File: src/rtl/cond_branch_unit.sv
// Conditional branch resolution unit.
// Holds a compare-flag register {E,G,L} with a valid bit, accepts one branch
// request at a time, resolves it against the flags and returns taken/pc_next
// through a valid/ready result handshake.
module cond_branch_unit #(
    parameter int unsigned WIDTH = 16
) (
    input  logic             clk,
    input  logic             rst,
    // Flag register write port
    input  logic             flag_we,
    input  logic             equal,
    input  logic             greater,
    input  logic             less,
    // Branch request
    input  logic             br_valid,
    output logic             br_ready,
    input  logic [2:0]       br_cond,
    input  logic [WIDTH-1:0] pc,
    input  logic [WIDTH-1:0] br_target,
    // Branch result
    output logic             res_valid,
    input  logic             res_ready,
    output logic             taken,
    output logic [WIDTH-1:0] pc_next,
    // Error reporting
    output logic             cond_err,
    output logic             flag_err
);

    // FSM encoding
    localparam logic [1:0] StIdle = 2'd0;
    localparam logic [1:0] StEval = 2'd1;
    localparam logic [1:0] StWait = 2'd2;
    localparam logic [1:0] StResp = 2'd3;

    // Condition codes
    localparam logic [2:0] CondAl  = 3'b000;
    localparam logic [2:0] CondEq  = 3'b001;
    localparam logic [2:0] CondNe  = 3'b010;
    localparam logic [2:0] CondGt  = 3'b011;
    localparam logic [2:0] CondLt  = 3'b100;
    localparam logic [2:0] CondGe  = 3'b101;
    localparam logic [2:0] CondLe  = 3'b110;
    localparam logic [2:0] CondRsv = 3'b111;

    logic [1:0]       state_q, state_d;
    logic [2:0]       flags_q, flags_d;      // {E,G,L}
    logic             fv_q, fv_d;
    logic             flag_err_q, flag_err_d;
    logic [2:0]       cond_q, cond_d;
    logic [WIDTH-1:0] pc_q, pc_d;
    logic [WIDTH-1:0] target_q, target_d;
    logic             taken_q, taken_d;
    logic [WIDTH-1:0] pc_next_q, pc_next_d;

    logic [2:0]       flags_in;
    logic             flags_onehot;
    logic             accept;
    logic             no_flags_needed;
    logic             resolve;
    logic             cond_true;

    // Evaluate a condition code against the {E,G,L} flags.
    function automatic logic eval_cond(input logic [2:0] cond, input logic [2:0] flags);
        logic e, g, l;
        e = flags[2];
        g = flags[1];
        l = flags[0];
        unique case (cond)
            CondAl:  eval_cond = 1'b1;
            CondEq:  eval_cond = e;
            CondNe:  eval_cond = !e;
            CondGt:  eval_cond = g;
            CondLt:  eval_cond = l;
            CondGe:  eval_cond = g | e;
            CondLe:  eval_cond = l | e;
            default: eval_cond = 1'b0;
        endcase
    endfunction

    // Decode of handshake and resolution conditions.
    always_comb begin
        flags_in        = {equal, greater, less};
        flags_onehot    = (flags_in == 3'b100) || (flags_in == 3'b010) ||
                          (flags_in == 3'b001);
        accept          = (state_q == StIdle) && br_valid;
        // AL and the reserved code resolve without consulting the flags.
        no_flags_needed = (cond_q == CondAl) || (cond_q == CondRsv);
        resolve         = ((state_q == StEval) || (state_q == StWait)) &&
                          (no_flags_needed || fv_q);
        cond_true       = eval_cond(cond_q, flags_q);
    end

    // Next-state logic of the request FSM.
    always_comb begin
        state_d = state_q;
        unique case (state_q)
            StIdle: if (br_valid) state_d = StEval;
            StEval: state_d = resolve ? StResp : StWait;
            StWait: if (resolve) state_d = StResp;
            StResp: if (res_ready) state_d = StIdle;
            default: state_d = StIdle;
        endcase
    end

    // Flag register update; only one-hot writes are accepted, others flag an error.
    always_comb begin
        flags_d    = flags_q;
        fv_d       = fv_q;
        flag_err_d = flag_err_q;
        if (flag_we) begin
            if (flags_onehot) begin
                flags_d = flags_in;
                fv_d    = 1'b1;
            end else begin
                flag_err_d = 1'b1;
            end
        end
    end

    // Request fields are captured only on accept and held until the next one.
    always_comb begin
        cond_d   = cond_q;
        pc_d     = pc_q;
        target_d = target_q;
        if (accept) begin
            cond_d   = br_cond;
            pc_d     = pc;
            target_d = br_target;
        end
    end

    // Result registers load in the resolving cycle and hold otherwise.
    always_comb begin
        taken_d   = taken_q;
        pc_next_d = pc_next_q;
        if (resolve) begin
            taken_d   = cond_true;
            pc_next_d = cond_true ? target_q : (pc_q + WIDTH'(1));
        end
    end

    // State registers with asynchronous active-low reset.
    always_ff @(posedge clk or negedge rst) begin
        if (!rst) begin
            state_q    <= StIdle;
            flags_q    <= 3'b000;
            fv_q       <= 1'b0;
            flag_err_q <= 1'b0;
            cond_q     <= 3'b000;
            pc_q       <= '0;
            target_q   <= '0;
            taken_q    <= 1'b0;
            pc_next_q  <= '0;
        end else begin
            state_q    <= state_d;
            flags_q    <= flags_d;
            fv_q       <= fv_d;
            flag_err_q <= flag_err_d;
            cond_q     <= cond_d;
            pc_q       <= pc_d;
            target_q   <= target_d;
            taken_q    <= taken_d;
            pc_next_q  <= pc_next_d;
        end
    end

    // Outputs decoded from registered state.
    always_comb begin
        br_ready  = (state_q == StIdle);
        res_valid = (state_q == StResp);
        taken     = taken_q;
        pc_next   = pc_next_q;
        // Pulses in the resolving cycle only; resolve is itself a single cycle.
        cond_err  = resolve && (cond_q == CondRsv);
        flag_err  = flag_err_q;
    end

endmodule

File: config.mk
export PLATFORM = asap7
export DESIGN_NAME = cond_branch_unit
export DESIGN_NICKNAME = d
export VERILOG_FILES = /design/src/rtl/cond_branch_unit.sv
export SDC_FILE = /design/constraint.sdc
export NUM_CORES = 1
export LEC_CHECK = 0
export ABC_AREA = 1
export ABC_CLOCK_PERIOD_IN_PS = 205
export BUFFER_PORTS_ARGS = -buffer_cell BUFx2_ASAP7_75t_R
export CELL_PAD_IN_SITES_DETAIL_PLACEMENT = 0
export CELL_PAD_IN_SITES_GLOBAL_PLACEMENT = 1
export CORE_MARGIN = 0.5
export CORE_UTILIZATION = 45
export CORNER = BC
export DETAILED_ROUTE_END_ITERATION = 8
export PLACE_DENSITY_LB_ADDON = 0.3
export SYNTH_ARGS = -nofsm -noshare
export SYNTH_HDL_FRONTEND = slang
export SYNTH_SLANG_ARGS = --single-unit
File: constraint.sdc
# times in ps, capacitances in fF
create_clock -name clk -period 205 [get_ports clk]
set_input_delay 20.5 -clock clk [delete_from_list [all_inputs] [get_ports clk]]
set_output_delay 20.5 -clock clk [all_outputs]
set_load 3 [all_outputs]
File: asap7_excerpts/config.mk
# Excerpt of asap7/config.mk
# A value set with ?= is a default, which the design's own settings replace.
export DONT_USE_CELLS          = *x1p*_ASAP7* *xp*_ASAP7*
export DONT_USE_CELLS          += SDF* ICG*
export PLACE_DENSITY ?= 0.60
export MIN_ROUTING_LAYER       ?= M2
export MIN_CLK_ROUTING_LAYER   ?= M4
export MAX_ROUTING_LAYER       ?= M7
File: asap7_excerpts/tech.lef
# Excerpt of asap7/lef/asap7_tech_1x_201209.lef
LAYER M1
  TYPE ROUTING ;
  DIRECTION VERTICAL ;
  PITCH 0.036 ;
  WIDTH 0.018 ;
END M1
LAYER M2
  TYPE ROUTING ;
  DIRECTION HORIZONTAL ;
  WIDTH 0.018 ;
  PITCH 0.045 0.036 ;
END M2
LAYER M3
  TYPE ROUTING ;
  DIRECTION VERTICAL ;
  PITCH 0.036 ;
  WIDTH 0.018 ;
END M3
LAYER M4
  TYPE ROUTING ;
  DIRECTION HORIZONTAL ;
  PITCH 0.048 ;
  WIDTH 0.024 ;
END M4
LAYER M5
  TYPE ROUTING ;
  DIRECTION VERTICAL ;
  PITCH 0.048 ;
  WIDTH 0.024 ;
END M5
LAYER M6
  TYPE ROUTING ;
  DIRECTION HORIZONTAL ;
  PITCH 0.064 ;
  WIDTH 0.032 ;
END M6
LAYER M7
  TYPE ROUTING ;
  DIRECTION VERTICAL ;
  PITCH 0.064 ;
  WIDTH 0.032 ;
  TYPE ROUTING ;
  DIRECTION VERTICAL ;
END M7
# Excerpt of asap7/lef/asap7sc7p5t_28_R_1x_220121a.lef
SITE asap7sc7p5t
  CLASS CORE ;
  SIZE 0.054 BY 0.270 ;
END asap7sc7p5t
File: asap7_excerpts/setRC.tcl
# Excerpt of asap7/setRC.tcl
# Resistance in kohm and capacitance in fF, per um of wire. Final timing uses extracted values instead.
set_layer_rc -layer M2 -resistance 4.62311E-02 -capacitance 1.84542E-01
set_layer_rc -layer M3 -resistance 3.63251E-02 -capacitance 1.53955E-01
set_layer_rc -layer M4 -resistance 2.03083E-02 -capacitance 1.89434E-01
set_layer_rc -layer M5 -resistance 1.93005E-02 -capacitance 1.71593E-01
set_layer_rc -layer M6 -resistance 1.18619E-02 -capacitance 1.76146E-01
set_layer_rc -layer M7 -resistance 1.25311E-02 -capacitance 1.47030E-01
set_wire_rc -signal -resistance 3.23151E-02 -capacitance 1.73323E-01
set_wire_rc -clock -resistance 5.13971E-02 -capacitance 1.44549E-01
File: asap7_excerpts/cells.lib
/* Excerpt of the cell library that the flow read, with its values unchanged. Cells: for some kinds
   of gate, the type with the most instances after synthesis. Some cells of the worst setup path
   after synthesis are included. Some of that path's arcs have their delay table, in full. All files
   have the units and conditions of the first. Other cells, attributes and tables are omitted. */
/* asap7/lib/NLDM/asap7sc7p5t_AO_RVT_FF_nldm_211120.lib.gz */
library (asap7sc7p5t_AO_RVT_FF_nldm_211120) {
  delay_model : table_lookup;
  capacitive_load_unit (1,ff);
  leakage_power_unit : "1pW";
  time_unit : "1ps";
  voltage_unit : "1V";
  nom_temperature : 0;
  nom_voltage : 0.77;
  operating_conditions (PVT_0P77V_0C) {
    process : 1;
    temperature : 0;
    voltage : 0.77;
  }
  cell (AO21x1_ASAP7_75t_R) {
    area : 0.08748;
    leakage_power () {
      value : 82.0151;
    }
    pin (Y) {
      direction : output;
      function : "(A1 * A2) + (B)";
    }
    pin (A1) {
      direction : input;
      capacitance : 0.620008;
      rise_capacitance : 0.620008;
      fall_capacitance : 0.611597;
    }
    pin (A2) {
      direction : input;
      capacitance : 0.634173;
      rise_capacitance : 0.634173;
      fall_capacitance : 0.634001;
    }
    pin (B) {
      direction : input;
      capacitance : 0.634463;
      rise_capacitance : 0.626818;
      fall_capacitance : 0.634463;
    }
  }
}
/* asap7/lib/NLDM/asap7sc7p5t_INVBUF_RVT_FF_nldm_220122.lib.gz */
library (asap7sc7p5t_INVBUF_RVT_FF_nldm_211120) {
  cell (INVx1_ASAP7_75t_R) {
    area : 0.04374;
    leakage_power () {
      value : 32.6162;
    }
    pin (Y) {
      direction : output;
      function : "!A";
    }
    pin (A) {
      direction : input;
      capacitance : 0.683716;
      rise_capacitance : 0.683678;
      fall_capacitance : 0.683716;
    }
  }
}
/* asap7/lib/NLDM/asap7sc7p5t_SIMPLE_RVT_FF_nldm_211120.lib.gz */
library (asap7sc7p5t_SIMPLE_RVT_FF_nldm_250407) {
  lu_table_template (delay_template_7x7) {
    variable_1 : input_net_transition;
    variable_2 : total_output_net_capacitance;
  }
  cell (NAND2x1_ASAP7_75t_R) {
    area : 0.08748;
    cell_leakage_power : 73.0228;
    leakage_power () {
      value : 73.0228;
    }
    pin (Y) {
      direction : output;
      function : "(!A) + (!B)";
    }
    pin (A) {
      direction : input;
      capacitance : 1.07898;
      rise_capacitance : 1.07898;
      fall_capacitance : 1.04531;
    }
    pin (B) {
      direction : input;
      capacitance : 1.08055;
      rise_capacitance : 1.07894;
      fall_capacitance : 1.08055;
    }
  }
  cell (NAND2x2_ASAP7_75t_R) {
    area : 0.1458;
    pin (Y) {
      direction : output;
      function : "(!A) + (!B)";
      timing () {
        related_pin : "A";
        timing_sense : negative_unate;
        timing_type : combinational;
        cell_rise (delay_template_7x7) {
          index_1 ("5, 10, 20, 40, 80, 160, 320");
          index_2 ("1.44, 2.88, 5.76, 11.52, 23.04, 46.08, 92.16");
          values ( \
            "7.70223, 9.71987, 13.6363, 21.3366, 36.6264, 67.135, 128.084", \
            "9.34862, 11.3785, 15.3199, 23.0438, 38.3531, 68.8662, 129.848", \
            "12.2252, 14.6549, 18.7669, 26.515, 41.8539, 72.3806, 133.367", \
            "16.3774, 19.5022, 24.8643, 33.517, 48.88, 79.4439, 140.475", \
            "22.4811, 26.5498, 33.5988, 44.9362, 62.9085, 93.5507, 154.657", \
            "31.7285, 37.1278, 46.3945, 61.2255, 84.9883, 121.485, 183.076", \
            "46.8582, 53.7978, 65.5195, 85.1937, 116.415, 164.683, 238.864" \
          );
        }
      }
    }
    pin (A) {
      direction : input;
      capacitance : 2.09909;
      rise_capacitance : 2.09909;
      fall_capacitance : 2.03619;
    }
    pin (B) {
      direction : input;
      capacitance : 2.22176;
      rise_capacitance : 2.21795;
      fall_capacitance : 2.22176;
    }
  }
  cell (NOR2x1_ASAP7_75t_R) {
    area : 0.08748;
    cell_leakage_power : 45.8729;
    leakage_power () {
      value : 45.8729;
    }
    pin (Y) {
      direction : output;
      function : "(!A * !B)";
      timing () {
        related_pin : "A";
        timing_sense : negative_unate;
        timing_type : combinational;
        cell_rise (delay_template_7x7) {
          index_1 ("5, 10, 20, 40, 80, 160, 320");
          index_2 ("0.72, 1.44, 2.88, 5.76, 11.52, 23.04, 46.08");
          values ( \
            "6.86443, 8.7756, 12.5136, 19.903, 34.6269, 64.0376, 122.84", \
            "8.09743, 10.0696, 13.8263, 21.2394, 35.9857, 65.4102, 124.214", \
            "9.68593, 12.0373, 16.2116, 23.694, 38.4751, 67.9067, 126.715", \
            "11.8207, 14.7139, 19.708, 28.227, 43.2802, 72.8003, 131.671", \
            "14.3046, 18.1744, 24.5239, 34.8944, 52.2046, 82.3969, 141.324", \
            "17.0951, 22.3245, 30.7872, 44.084, 65.2124, 100.05, 160.623", \
            "20.6172, 27.5904, 38.7637, 56.2782, 83.3718, 126.063, 195.986" \
          );
        }
      }
    }
    pin (A) {
      direction : input;
      capacitance : 1.08944;
      rise_capacitance : 1.05275;
      fall_capacitance : 1.08944;
    }
    pin (B) {
      direction : input;
      capacitance : 1.10419;
      rise_capacitance : 1.10419;
      fall_capacitance : 1.10223;
    }
  }
}
/* asap7/lib/NLDM/asap7sc7p5t_SEQ_RVT_FF_nldm_220123.lib */
library (asap7sc7p5t_SEQ_RVT_FF_nldm_220123) {
  cell (DFFASRHQNx1_ASAP7_75t_R) {
    area : 0.37908;
    leakage_power () {
      value : 190.671;
    }
    pin (QN) {
      direction : output;
      function : "IQN";
    }
    pin (CLK) {
      direction : input;
      capacitance : 0.503152;
      rise_capacitance : 0.503152;
      fall_capacitance : 0.502958;
    }
    pin (D) {
      direction : input;
      capacitance : 0.623429;
      rise_capacitance : 0.623429;
      fall_capacitance : 0.620511;
    }
    pin (RESETN) {
      direction : input;
      capacitance : 0.802909;
      rise_capacitance : 0.802909;
      fall_capacitance : 0.800303;
    }
    pin (SETN) {
      direction : input;
      capacitance : 1.16446;
      rise_capacitance : 1.16211;
      fall_capacitance : 1.16446;
    }
    ff (IQN,IQNN) {
      clear : "!SETN";
      clocked_on : "CLK";
      next_state : "!D";
      preset : "!RESETN";
    }
  }
}
After elaboration in Yosys (flattened, before gate mapping). Index checks and enable logic that the tools add are counted.

Input port bits: 43. Latch bits: 0. Bits in read-only memories: 0. RAM bits: 0. Memories kept: 0. Output and inout bits: 21. Register bits: 59. Word-level logic and storage cells: 50.

Multipliers: 0. Div/mod/pow operators: 0. Equal/unequal tests: 16. Shift-type cells: 0. $add $sub $neg: 1. Bitwise operators: 3. Magnitude comparators: 0. Mux-type cells: 7. Reduce and logical (&&, ||, !) cells: 14.

Operator list (number): $add A16 B1 Y16 const B (1); $mux W16 (1); $eq A3 B3 Y1 const B (5); $eq A3 B2 Y1 const B (3); $pmux W2 S4 (1); $pmux W1 S7 (1); $eq A3 B1 Y1 const B (2); $mux W2 (3); $logic_or A1 B1 Y1 (5); $eq A2 B2 Y1 const B (2); $ne A2 B2 Y1 const B (2); $reduce_and A2 Y1 (2); $logic_and A1 B1 Y1 (3); $logic_not A3 Y1 (1); $reduce_and A3 Y1 (1); $eq A2 B1 Y1 const B (1); $logic_not A2 Y1 (1); $ne A2 B1 Y1 const B (1); $or A1 B1 Y1 (2); $logic_not A1 Y1 (1); $mux W1 (1); $not A1 Y1 (1).

Depth between registers and ports, before layout.
Depth after elaboration: 6. Gate-level depth with buffers: 10. Mapped depth without buffers: 8.

Least setup slack after synthesis. Ideal clock, no wire load.

Path kind: reg2reg. From: register pc_q[0]. To: register pc_next_q[11] (netlist: pc_next[11]). Library setup time: 15.2 ps. Setup slack: 18.3 ps. Stages on the path, launching flop included: 9. Path buffers: 0. Arrival time: 171.4 ps. Data required time: 189.8 ps. Period minus slack after synthesis: 186.7 ps. Path through: DFFASRHQNx1 NOR2x2 NAND2x2 INVx1 NAND2x1 NOR2x1 NOR2x1 NOR2x1 OAI21x1.

Word-level cells in the longest chain between the ends: 2.

Ends and longest elaborated chain: start, declared (line 52) `logic [WIDTH-1:0] pc_q, pc_d;`; start signal, assigned (line 162) `pc_q <= pc_d;`; $add A16 B1 Y16 (line 140) `pc_next_d = cond_true ? target_q : (pc_q + WIDTH'(1));`; $mux W16 (line 140); end signal, assigned (line 165) `pc_next_q <= pc_next_d;`; end, declared (line 55) `logic [WIDTH-1:0] pc_next_q, pc_next_d;`.

Every way passes these cells. A chain may end at the register's enable or synchronous reset.

Worst setup path after layout.
From: register cond_q[0]. To: register taken_q (netlist: taken).

Word-level cells in the longest chain between the ends: 4. Elaborated cells on any way between the ends: 12. Classes of those cells: 7 x eq/ne; 1 x mux; 4 x reduce/logical.

Ends and longest elaborated chain: start, declared (line 51) `logic [2:0] cond_q, cond_d;`; start signal, assigned (line 161) `cond_q <= cond_d;`; parallel branches: the longest is 4 deep, another holds $pmux W1 S7; end signal, assigned (line 164) `taken_q <= taken_d;`; end, declared (line 54) `logic taken_q, taken_d;`.

Parallel ways; which one is timed is not known.

Use of the excerpt's cells after synthesis.
Instances and area: INVx1 (number 71, area of all instances 3.106 um^2); DFFASRHQNx1 (number 59, area of all instances 22.366 um^2); NAND2x1 (number 50, area of all instances 4.374 um^2); AO21x1 (number 38, area of all instances 3.324 um^2); NOR2x1 (number 34, area of all instances 2.974 um^2); NAND2x2 (number 1, area of all instances 0.146 um^2); types not in the excerpt (20) (number 134, area of all instances 14.697 um^2); total (number 387, area of all instances 50.986 um^2).

Slew, load and delay along the worst setup path after synthesis. Ideal clock, no wire load.

Path kind: reg2reg. Clock arrival at the launching flip-flop: 0.0 ps.

Arc by arc: DFFASRHQNx1 (timing arc CLK -> QN, edge in and out rise -> rise, input slew 0.0 ps, load capacitance 5.12 fF, cell delay 52.3 ps); NOR2x2 (timing arc A -> Y, edge in and out rise -> fall, input slew 40.2 ps, load capacitance 5.06 fF, cell delay 20.6 ps); NAND2x2 (timing arc A -> Y, edge in and out fall -> rise, input slew 23.9 ps, load capacitance 6.87 fF, cell delay 21.5 ps); INVx1 (timing arc A -> Y, edge in and out rise -> fall, input slew 28.4 ps, load capacitance 2.13 fF, cell delay 13.6 ps); NAND2x1 (timing arc A -> Y, edge in and out fall -> rise, input slew 16.9 ps, load capacitance 4.36 fF, cell delay 21.6 ps); NOR2x1 (timing arc B -> Y, edge in and out rise -> fall, input slew 32.0 ps, load capacitance 1.09 fF, cell delay 11.8 ps); NOR2x1 (timing arc A -> Y, edge in and out fall -> rise, input slew 14.9 ps, load capacitance 1.10 fF, cell delay 10.0 ps); NOR2x1 (timing arc B -> Y, edge in and out rise -> fall, input slew 11.8 ps, load capacitance 1.22 fF, cell delay 8.9 ps); OAI21x1 (timing arc A1 -> Y, edge in and out fall -> rise, input slew 18.9 ps, load capacitance 0.62 fF, cell delay 11.0 ps).

Arrival time: 171.4 ps. Data required time: 189.8 ps. Setup slack: 18.3 ps.

==> impl_results.md <==
* CP max stage delay at approximately 63 ps
* Pre-CTS setup slack at around 6.7 ps
* Type of destination of the critical path: register
* Bufs and invs on worst path at 1
* Routed wl M3 at ~460 µm
* Die ar. at ~140 µm²
* Final worst path period need at just under 200 ps
* Post-cts resize count at 0
* DRT Wirelength at 953 µm
* CTS Buf Count at 9
* Initial core utilization at between 40% and 50%
* Cell family with most CP delay: simple AND/OR/NAND/NOR gates
* Critical path's slowest cell: DFFASRHQNx1
* Reg2Reg Depth at 6
* Antenna cells at 0
* Peak VDD IR at around 16 mV
* Post-Syn Area per Cell at roughly 0.13 µm²
* Leak Pwr at 31.1 nW
* Fin crit share at 96.9%
* Synth unique cells at 26
* Outcome: completed
* CTS tree: done
* DR WL M4 at about 70 µm
* Final Hold Vio Count at 0
* Clk buf depth at 2
* Drt pass-1 iters at 2
* Power Density at between 40000 and 50000 mW/mm²
* Synth Instances at between 300 and 400
* Clock Pin Slew Worst Setup and Hold Paths at approximately 24 ps
* Total of max-cap violations at 0
* Via Count at approximately 3800
* RSZ-0062 raised after global routing: no
* Synth warn at 1
* Req. time, crit path at 237 ps
* Number of global-route vias before repair at 3644
* Skew final at between 3 and 4 ps
* H-tree Lvls at 3
* Largest area contributor in the netlist: DFFASRHQNx1
* Slew headroom at between 80% and 90%
* Setup ws final at about 6.3 ps
* First-pass GRT wire length at about 1600 µm
* Largest net degree at the start of global routing at 40
* Mapped Area at 51.0 µm²
* Min-delay worst type: input port to register
* M2 Routed Length at just under 400 µm
* Row Count at 39
* Routed vias/inst at between 5 and 6
* Core Region at 111 µm²
* Slew Limit Fails at 0
* Worst Path Max Fanout at 22
* Total track usage at 9.36%
* Grt total ovfl at 0
* DRC at 0
* Final #Nets at 606
* PortBufs at between 60 and 70
* Worst hold path stage count at 4
* Max Fclk at approximately 5000 MHz
* Die W at approximately 12 µm
* Clk sinks at just under 60
* Clock Tree Root: BUFx2
* Worst slew pin tran at 61.2 ps
* Hpwl dp at around 700 µm
* Post-synth top area share at a little over two fifths
* Setup CP Type: register to register
* Crit path cell chain: NAND2x1 -> NOR2x1 -> OAI21x1 -> BUFx6f -> AND2x2 -> AO21x1
* Post-synthesis sequential area ratio at a little over two fifths
* Setup TNS at 0 ps
* #FFs+latches synth at 59
* Avg WL per Cell at 1.48 µm
* CP Data Arrival Time at roughly 230 ps
* Share of cells above drive strength 1 at approximately 30%
* Gpl congestion at ~0.54
* CP Depth at 6
* Crit path launch type: register
* Final setup vio count at 0
* Area growth syn-to-layout at 28.7%
* Die Height at 11.6 µm
* Routed Antenna Nets at 0
* Synth area leaders: DFFASRHQNx1 (44%), NAND2x1 (8.6%), OAI21x1 (7.3%), AO21x1 (6.5%), INVx1 (6.1%)
* Worst skew pair latency at around 46 ps
* Num ports at 64
* Iter 0 DRT Violations at 53
* Filler instances at between 600 and 700
## worst register-to-register path, delay by kind of cell (launching register included)
| kind | cells | stage delay, ps |
|---|---|---|
| simple gates | 3 | 70 |
| flops | 1 | 63 |
| compound gates | 2 | 29 |
| buf+inv | 1 | 24 |
## stage by stage
stage,total power [mW],util (%),area [µm²],hold WS (ps),instances
after floorplan,2.09,-,53.5,3.60,445
after global placement,2.26,53.6,59.8,35.6,579
after CTS,2.69,58.5,65.2,0.300,641
after global routing,2.81,58.9,65.6,1.94,646
after detailed placement,2.27,53.6,59.8,35.9,579
final,2.70,58.9,65.6,2.82,646
## cells in the final DEF (no fill, tap or decap)
| cell type | n |
|---|---|
| BUFx2 | 120 |
| INVx1 | 71 |
| DFFASRHQNx1 | 59 |
| TIEHIx1 | 59 |
| NAND2x1 | 50 |
| AO21x1 | 38 |
| NOR2x1 | 34 |
| OAI21x1 | 32 |
| AND3x1 | 32 |
| AOI21x1 | 13 |
| AND2x2 | 11 |
| BUFx3 | 8 |
| NAND3x1 | 7 |
| XOR2x2 | 6 |
| BUFx6f | 5 |
| OA21x2 | 4 |
| BUFx12 | 4 |
| NOR2x2 | 3 |
| AO22x1 | 2 |
| BUFx8 | 2 |
| OR2x2 | 1 |
| AOI22x1 | 1 |
| NAND2x2 | 1 |
| AOI211x1 | 1 |
| INVx2 | 1 |
| OR4x1 | 1 |
| XNOR2x2 | 1 |
| INVx4 | 1 |
## logic make-up (layout without fill, tap and decap cells)
logic type | Yosys count | count (layout) | share of synthesized area [%]
XOR/XNOR | 7 | 7 | 2.20
buffers and inverters | 89 | 212 | 9.58
other | 1 | 59 | 0.0858
AO/OA/AOI/OAI | 91 | 91 | 18.8
AND/OR/NAND/NOR | 140 | 140 | 25.5
flip-flops | 59 | 59 | 43.9
## power by group
part / switching (mW) / leakage (nW) / internal [mW]
sequential: 0.134 / 6.83 / 0.711
combinational: 0.859 / 22.6 / 0.601
clock: 0.163 / 1.67 / 0.235
## synthesized netlist by cell type (all sizes together)
cell type	n
AND2	11
AND3	32
AO21	38
AO22	2
AOI21	13
AOI211	1
AOI22	1
BUF	17
DFFASRHQN	59
INV	72
NAND2	51
NAND3	7
NOR2	37
OA21	4
OAI21	32
OR2	1
OR4	1
TIEHI	1
XNOR2	1
XOR2	6
## final cells by class
class	count	area, µm²	share of cell area [%]
timing repair buffer	124	9.52	14.5
clock inverter	1	0.0875	0.133
sequential	59	22.4	34.1
multi-input combinational	238	23.7	36.1
inverter	72	3.16	4.82
tap	78	2.27	3.47
clock buffer	15	1.94	2.95
tie	59	2.58	3.93
## flip-flops by register name (all words and copies together), names as in the netlist, 2 cells and up
name,count
state_q,2
target_q,16
cond_q,3
pc_next,16
pc_q,16
flags_q,3
## what timing repair did
action | CTS | global route
setup buffers | 0 | 3
hold endpoints to repair | 64 | 2
hold buffers | 46 | 2
setup endpoints to repair | 0 | 16
## per-layer routing
metal	track usage [%]	share of wire, %	vias to the layer above
M6	0	0	0
M2	22.4	41	2026
M3	18.3	48	181
M7	0	0	-
M1	-	-	1503
M4	2.49	7.2	46
M5	2.97	2.9	0
## final timing paths
kind                                             from                       to  slack (ps)
worst max-delay path            cond_q[0]$_DFFE_PN0P_        taken$_DFFE_PN0P_           6
worst min-delay path                          greater   flags_q[1]$_DFFE_PN0P_           3
worst max register to register  cond_q[0]$_DFFE_PN0P_        taken$_DFFE_PN0P_           6
worst min register to register       fv_q$_DFFE_PN0P_         fv_q$_DFFE_PN0P_          38
max in group asynchronous                         rst    cond_q[1]$_DFFE_PN0P_         143
min in group asynchronous                         rst  target_q[2]$_DFFE_PN0P_          13
Power figures use the tool's default switching activity.
